[config.mk]
export PLATFORM = ihp-sg13g2
export DESIGN_NAME = set_assoc_cache
export DESIGN_NICKNAME = d
export VERILOG_FILES = /design/src/rtl/cache_pkg.sv /design/src/rtl/cache_victim_select.sv /design/src/rtl/set_assoc_cache.sv
export SDC_FILE = /design/constraint.sdc
export NUM_CORES = 2
export LEC_CHECK = 0
export BUFFER_PORTS_ARGS = -buffer_cell sg13g2_buf_2
export CORE_MARGIN = 22
export CORE_UTILIZATION = 55
export DETAILED_ROUTE_END_ITERATION = 6
export PLACE_DENSITY = 0.78
export SKIP_CTS_REPAIR_TIMING = 1
export SYNTH_ARGS = -nofsm -noshare
export SYNTH_HDL_FRONTEND = slang
export SYNTH_SLANG_ARGS = --single-unit
[constraint.sdc]
create_clock -name clock -period 3.8 [get_ports clock]
set_input_delay 1.14 -clock clock [delete_from_list [all_inputs] [get_ports clock]]
set_output_delay 1.14 -clock clock [all_outputs]
set_load 0.005 [all_outputs]
[src/rtl/cache_pkg.sv]
// Shared definitions for the set-associative cache: request codes, miss FSM
// states and the address-split width helpers.
package cache_pkg;

  localparam logic READ  = 1'b0;
  localparam logic WRITE = 1'b1;

  typedef enum logic [1:0] {
    IDLE,
    WRITEBACK,
    FILL
  } state_e;

  function automatic int clog2(input int n);
    int r;
    r = 0;
    while ((1 << r) < n) r++;
    return r;
  endfunction

  function automatic int offset_bits(input int line_width);
    return clog2(line_width / 8);
  endfunction

  function automatic int index_bits(input int sets);
    return clog2(sets);
  endfunction

  function automatic int tag_bits(input int addr_size, input int line_width, input int sets);
    return addr_size - index_bits(sets) - offset_bits(line_width);
  endfunction

  // A direct-mapped configuration still carries one (constant zero) pointer bit.
  function automatic int way_bits(input int ways);
    return (ways > 1) ? clog2(ways) : 1;
  endfunction

endpackage

[src/rtl/cache_victim_select.sv]
// Replacement choice for one set: lowest-numbered invalid way, otherwise the
// set's round-robin pointer.
module cache_victim_select
  import cache_pkg::*;
#(
  parameter int  WAYS  = 2,
  localparam int WAY_W = way_bits(WAYS)
) (
  input  logic [WAYS-1:0]  valid,
  input  logic [WAY_W-1:0] rr,
  output logic [WAY_W-1:0] victim
);

  always_comb begin
    victim = rr;
    for (int i = WAYS - 1; i >= 0; i--) begin
      if (!valid[i]) victim = WAY_W'(i);
    end
  end

endmodule

[src/rtl/set_assoc_cache.sv]
// N-way set-associative write-back, write-allocate cache with a two-step miss
// FSM (optional writeback, then fill) talking to memory over valid/ack.
module set_assoc_cache
  import cache_pkg::*;
#(
  parameter int    ADDR_SIZE  = 32,
  parameter int    LINE_WIDTH = 128,
  parameter int    SETS       = 4,
  parameter int    WAYS       = 2,
  parameter string CACHE_TYPE = "DATA"
) (
  input  logic                  clock,
  input  logic                  reset_n,
  input  logic                  enable,
  input  logic                  write_or_read,
  input  logic [ADDR_SIZE-1:0]  address,
  input  logic [LINE_WIDTH-1:0] in_data,
  output logic [LINE_WIDTH-1:0] out_data,
  output logic                  ready,
  output logic                  mem_req_valid,
  output logic                  mem_req_write,
  output logic [ADDR_SIZE-1:0]  mem_req_address,
  output logic [LINE_WIDTH-1:0] mem_req_data,
  input  logic                  mem_ack,
  input  logic [LINE_WIDTH-1:0] mem_rdata
);

  localparam int OFF_W = offset_bits(LINE_WIDTH);
  localparam int IDX_W = index_bits(SETS);
  localparam int TAG_W = tag_bits(ADDR_SIZE, LINE_WIDTH, SETS);
  localparam int WAY_W = way_bits(WAYS);

  logic [LINE_WIDTH-1:0]      data_q [SETS][WAYS];
  logic [TAG_W-1:0]           tag_q  [SETS][WAYS];
  logic [SETS-1:0][WAYS-1:0]  valid_q, valid_d, dirty_q, dirty_d;
  logic [SETS-1:0][WAY_W-1:0] rr_q, rr_d;

  state_e           state_q, state_d;
  logic [TAG_W-1:0] lat_tag_q, lat_tag_d;
  logic [IDX_W-1:0] lat_idx_q, lat_idx_d;
  logic [WAY_W-1:0] victim_q, victim_d;

  logic                  mem_req_valid_q, mem_req_valid_d;
  logic                  mem_req_write_q, mem_req_write_d;
  logic [ADDR_SIZE-1:0]  mem_req_address_q, mem_req_address_d;
  logic [LINE_WIDTH-1:0] mem_req_data_q, mem_req_data_d;

  logic                  data_we, tag_we;
  logic [IDX_W-1:0]      wr_idx;
  logic [WAY_W-1:0]      wr_way;
  logic [LINE_WIDTH-1:0] wr_data;

  logic [IDX_W-1:0] req_idx;
  logic [TAG_W-1:0] req_tag;
  logic [WAYS-1:0]  hit_vec;
  logic             hit;
  logic [WAY_W-1:0] hit_way, victim_w;
  logic             unused_offset, unused_cache_type;

  assign req_idx = address[OFF_W +: IDX_W];
  assign req_tag = address[ADDR_SIZE-1 -: TAG_W];
  assign unused_offset = ^address[OFF_W-1:0];
  assign unused_cache_type = (CACHE_TYPE == "");

  genvar gi;
  generate
    for (gi = 0; gi < WAYS; gi++) begin : g_tag_cmp
      assign hit_vec[gi] = valid_q[req_idx][gi] && (tag_q[req_idx][gi] == req_tag);
    end
  endgenerate

  assign hit = |hit_vec;

  always_comb begin
    hit_way = '0;
    for (int i = 0; i < WAYS; i++) begin
      if (hit_vec[i]) hit_way = WAY_W'(i);
    end
  end

  cache_victim_select #(.WAYS(WAYS)) u_victim_select (
    .valid  (valid_q[req_idx]),
    .rr     (rr_q[req_idx]),
    .victim (victim_w)
  );

  assign mem_req_valid   = mem_req_valid_q;
  assign mem_req_write   = mem_req_write_q;
  assign mem_req_address = mem_req_address_q;
  assign mem_req_data    = mem_req_data_q;

  always_comb begin
    state_d           = state_q;
    lat_tag_d         = lat_tag_q;
    lat_idx_d         = lat_idx_q;
    victim_d          = victim_q;
    valid_d           = valid_q;
    dirty_d           = dirty_q;
    rr_d              = rr_q;
    mem_req_valid_d   = mem_req_valid_q;
    mem_req_write_d   = mem_req_write_q;
    mem_req_address_d = mem_req_address_q;
    mem_req_data_d    = mem_req_data_q;
    data_we           = 1'b0;
    tag_we            = 1'b0;
    wr_idx            = req_idx;
    wr_way            = hit_way;
    wr_data           = in_data;
    ready             = 1'b0;
    out_data          = '0;

    case (state_q)
      IDLE: begin
        ready = !enable || hit;
        if (hit) out_data = data_q[req_idx][hit_way];
        if (enable && hit && (write_or_read == WRITE)) begin
          data_we = 1'b1;
          dirty_d[req_idx][hit_way] = 1'b1;
        end else if (enable && !hit) begin
          lat_tag_d       = req_tag;
          lat_idx_d       = req_idx;
          victim_d        = victim_w;
          mem_req_valid_d = 1'b1;
          if (valid_q[req_idx][victim_w] && dirty_q[req_idx][victim_w]) begin
            state_d           = WRITEBACK;
            mem_req_write_d   = 1'b1;
            mem_req_address_d = {tag_q[req_idx][victim_w], req_idx, {OFF_W{1'b0}}};
            mem_req_data_d    = data_q[req_idx][victim_w];
          end else begin
            state_d           = FILL;
            mem_req_write_d   = 1'b0;
            mem_req_address_d = {req_tag, req_idx, {OFF_W{1'b0}}};
          end
        end
      end
      WRITEBACK: begin
        if (mem_ack) begin
          dirty_d[lat_idx_q][victim_q] = 1'b0;
          state_d           = FILL;
          mem_req_write_d   = 1'b0;
          mem_req_address_d = {lat_tag_q, lat_idx_q, {OFF_W{1'b0}}};
        end
      end
      FILL: begin
        if (mem_ack) begin
          data_we = 1'b1;
          tag_we  = 1'b1;
          wr_idx  = lat_idx_q;
          wr_way  = victim_q;
          wr_data = mem_rdata;
          valid_d[lat_idx_q][victim_q] = 1'b1;
          dirty_d[lat_idx_q][victim_q] = 1'b0;
          // Power-of-two way count: natural overflow gives the modulo wrap.
          rr_d[lat_idx_q] = (WAYS > 1) ? rr_q[lat_idx_q] + 1'b1 : '0;
          state_d         = IDLE;
          mem_req_valid_d = 1'b0;
        end
      end
      default: state_d = IDLE;
    endcase
  end

  always_ff @(posedge clock or negedge reset_n) begin
    if (!reset_n) begin
      state_q           <= IDLE;
      valid_q           <= '0;
      dirty_q           <= '0;
      rr_q              <= '0;
      lat_tag_q         <= '0;
      lat_idx_q         <= '0;
      victim_q          <= '0;
      mem_req_valid_q   <= 1'b0;
      mem_req_write_q   <= 1'b0;
      mem_req_address_q <= '0;
      mem_req_data_q    <= '0;
    end else begin
      state_q           <= state_d;
      valid_q           <= valid_d;
      dirty_q           <= dirty_d;
      rr_q              <= rr_d;
      lat_tag_q         <= lat_tag_d;
      lat_idx_q         <= lat_idx_d;
      victim_q          <= victim_d;
      mem_req_valid_q   <= mem_req_valid_d;
      mem_req_write_q   <= mem_req_write_d;
      mem_req_address_q <= mem_req_address_d;
      mem_req_data_q    <= mem_req_data_d;
    end
  end

  // Line storage carries no reset; the valid bits guard it.
  always_ff @(posedge clock) begin
    if (data_we) data_q[wr_idx][wr_way] <= wr_data;
    if (tag_we)  tag_q[wr_idx][wr_way]  <= lat_tag_q;
  end

endmodule

==> flow_metrics.tcl <==
set metrics [dict create \
    cts_buffer_depth 4 \
    place_congestion 0.549 \
    numPortBuffers 575 \
    timing_worst_slew_pin_value_ns 0.687 \
    grt_antenna_before_repair 1 \
    timing.critical_path.required_ns 2.66 \
    mostFrequentLayoutCell "dfrbpq_1" \
    grt_util_metal3_pct 23.4 \
    grt_max_degree 17 \
    worst_hold_path_type "reg2reg" \
    max-slew-margin-rel_pct 72.6 \
    num_vias 75700 \
    status "finished with violations" \
    setup_viol_count_final 134 \
    synth.largest_area_cell "dfrbpq_1" \
    core_area_um2 303000 \
    gr-total-overflow 0 \
    mean_instance_size_in_the_synthesized_netlist_um2 19.6 \
    routed_via_density 6.76 \
    timing.setup.critical_path_class "in2out" \
    final.hold.worst_slack_ns 0.282 \
    metal2_usage_pct 34.2 \
    violations_in_the_final_reports "max-fanout violations, negative setup slack" \
    row_count 145 \
    post-synth-top-area-fraction_pct 42.1 \
    first_global_vias 75900 \
    post-place-cells 10900 \
    instances_no_fill 11200 \
    drv_fanout 1 \
    ordered_list_of_cells_on_the_worst_path "buf_4 > buf_16 > buf_4 > buf_2 > buf_8 > mux4_1 > nand2b_1 > nor2b_2 > nand4_1 > buf_1 > or4_1 > nor2_2 > buf_8 > buf_8 > buf_16 > buf_4 > nand2_1 > a21oi_2 > buf_2" \
    cts.root.buffer_cell "buf_16" \
    top_level_ports 584 \
    worst_clock_skew_on_the_final_layout_ns 0.0234 \
    max_clk_rate_mhz 228 \
    grt_pass1_wl_mm 604 \
    num_tap_cells 0 \
    crit_path_end_kind "output pin" \
    cap_violations 0 \
    synth_sequential_area_ratio_pct 42.1 \
    detail_route.drc_violations 0 \
    cts-htree-levels 5 \
    arrival_ns 3.25 \
    cell_area_after_placement_um2 185000 \
    pwr_density_cell_nw_per_um2 262 \
    period_minus_slack_ns 4.39 \
    crit_path_max_incr_delay_ns 0.24 \
    timing.critical_path.slowest_stage_cell "or4_1" \
    finalWirelength_mm 413 \
    detailroute.wirelength.metal3_mm 184 \
    syn_to_layout_area_delta_pct 17.6 \
    fin_util_pct 65.2 \
    die_w_um 596 \
    synth_cells 8562 \
    synth_cell_type_count 39 \
    n_antenna_cell 0 \
    dr.first_iter.drc_count 5168 \
    leakage_power_figure_nw 8200 \
    cts_buffer_count 230 \
    start_kind "input pin" \
    post-place-ws_ns -1.06 \
    worst-path-max-fanout 8 \
    drtPass1Iterations 5 \
    grt-busiest-layer "Metal2" \
    share_of_cells_above_drive_strength_1_pct 18.2 \
    die_footprint_um2 355000 \
    grt_use_total_pct 14.4 \
    synthesized_flop_and_latch_total 1441 \
    hold_viol 0 \
    clk-insertion-delay-late_ns 0.45 \
    ys.warnings.count 1 \
    starting_utilization_of_the_core_area_pct 55.4 \
    wl_per_cell_um 36.9 \
    clkSlewWorstSetupHoldPaths_ns 0.03 \
    synthesis.area_um2 168000 \
    critical_path_buf_inv_count 11 \
    cpLargestDelayFamily "buffers and inverters" \
    power.total_mw 51.8 \
    grtUsagemetal4_pct 1.09 \
    metal2Wirelength_mm 204 \
    die_height_um 596 \
    peakVddDrop_mv 8.19 \
    setup_slack_ns -0.593 \
    final.period_utilization_pct 116 \
    cts_sinks 1441 \
    setup_tns_ns -69.37 \
    rsz0062_at_grt "true" \
    dpl.hpwl_mm 323 \
    cts_tree "done" \
    antenna_violating_nets_post_route 0 \
    layout_common_cells "dfrbpq_1 (1441), tiehi (1232), buf_1 (1137)" \
    layout.nets 11500 \
    route.metal4.wl_mm 23.8 \
    final_max_slew_viol_count 0 \
    finalInstanceArea_um2 197000 \
    post_synth_main_area_contributors "dfrbpq_1 (42%), mux2_1 (12%), mux4_1 (7.1%)" \
]
==> per-layer routing <==
metal	up-vias	part of all wire [%]
Metal1	36400	-
Metal2	36000	49
Metal3	3171	44
Metal4	93	5.8
Metal5	-	0.38
==> synth_stat cells <==
master	count
dfrbpq_1	1441
mux2_1	1066
and2_1	1041
nand2_1	825
buf_1	664
nor4_2	520
mux4_1	314
o21ai_1	306
a21oi_1	289
a221oi_1	280
a22oi_1	263
nand3b_1	262
or3_1	254
buf_8	176
buf_2	140
a21o_1	134
buf_4	134
nor2b_1	130
buf_16	56
nor2_1	55
xnor2_1	41
nand2b_1	35
inv_1	34
nand3_1	23
nand4_1	15
or2_1	15
nor3_1	13
and3_1	8
xor2_1	8
nor4_1	6
and4_1	3
nand2_2	3
inv_2	2
and3_2	1
mux2_2	1
nor2b_2	1
or4_1	1
tiehi	1
tielo	1
==> cells by family (layout without fill, tap and decap cells) <==
| kind of cell | after synthesis | count (layout) | synth area share [%] |
|---|---|---|---|
| AO/OA/AOI/OAI | 1272 | 1272 | 8.36 |
| other | 2 | 1236 | 0.00866 |
| XOR/XNOR | 49 | 49 | 0.424 |
| buffers and inverters | 1206 | 2614 | 8.90 |
| flip-flops | 1441 | 1441 | 42.1 |
| AND/OR/NAND/NOR | 3211 | 3211 | 21.5 |
| multiplexers | 1381 | 1381 | 18.7 |
==> area by class of cell <==
class / count / area, um2
clock buffer: 242 / 11000
tie: 1236 / 8970
inverter: 36 / 200
sequential: 1441 / 70600
fill: 13700 / 105000
multi-input combinational: 5913 / 82500
clock inverter: 1 / 5.44
timing repair buffer: 2335 / 23900
==> registers in the layout (all words and copies together), names as in the netlist <==
name	flops
tag_q	208
mem_req_write	1
mem_req_address	28
lat_tag_q	26
dirty_q	8
mem_req_valid	1
rr_q	4
data_q	1024
state_q	2
valid_q	8
mem_req_data	128
victim_q	1
lat_idx_q	2
==> power breakdown <==
part	total (mW)	switching (mW)	internal, mW
Clock	14.2	4.90	9.26
Combinational	11.1	5.25	5.81
Sequential	26.5	1.54	25.0
Total	51.8	11.7	40.1
==> worst paths after layout <==
path / startpoint / to / slack, ns / cells after the start
max in group asynchronous: reset_n / lat_tag_q[7] / 1.83 / 5
worst min-delay path: valid_q[4] / valid_q[4] / 0.28 / 1
worst max-delay path: address[5] / out_data[77] / -0.59 / 19
worst min register to register: valid_q[4] / valid_q[4] / 0.28 / 1
min in group asynchronous: reset_n / mem_req_data[28] / 1.16 / 1
worst max register to register: tag_q[0][15] / data_q[2][206] / 0.80 / 17
==> worst reg2reg max path: cells and delay by family, from the launching register on <==
family,cells,stage delay [ns]
buffers and inverters,9,1.55
DFF,1,0.19
muxes,1,0.14
and+or+nand+nor,7,0.97
Power figures use the tool's default switching activity.
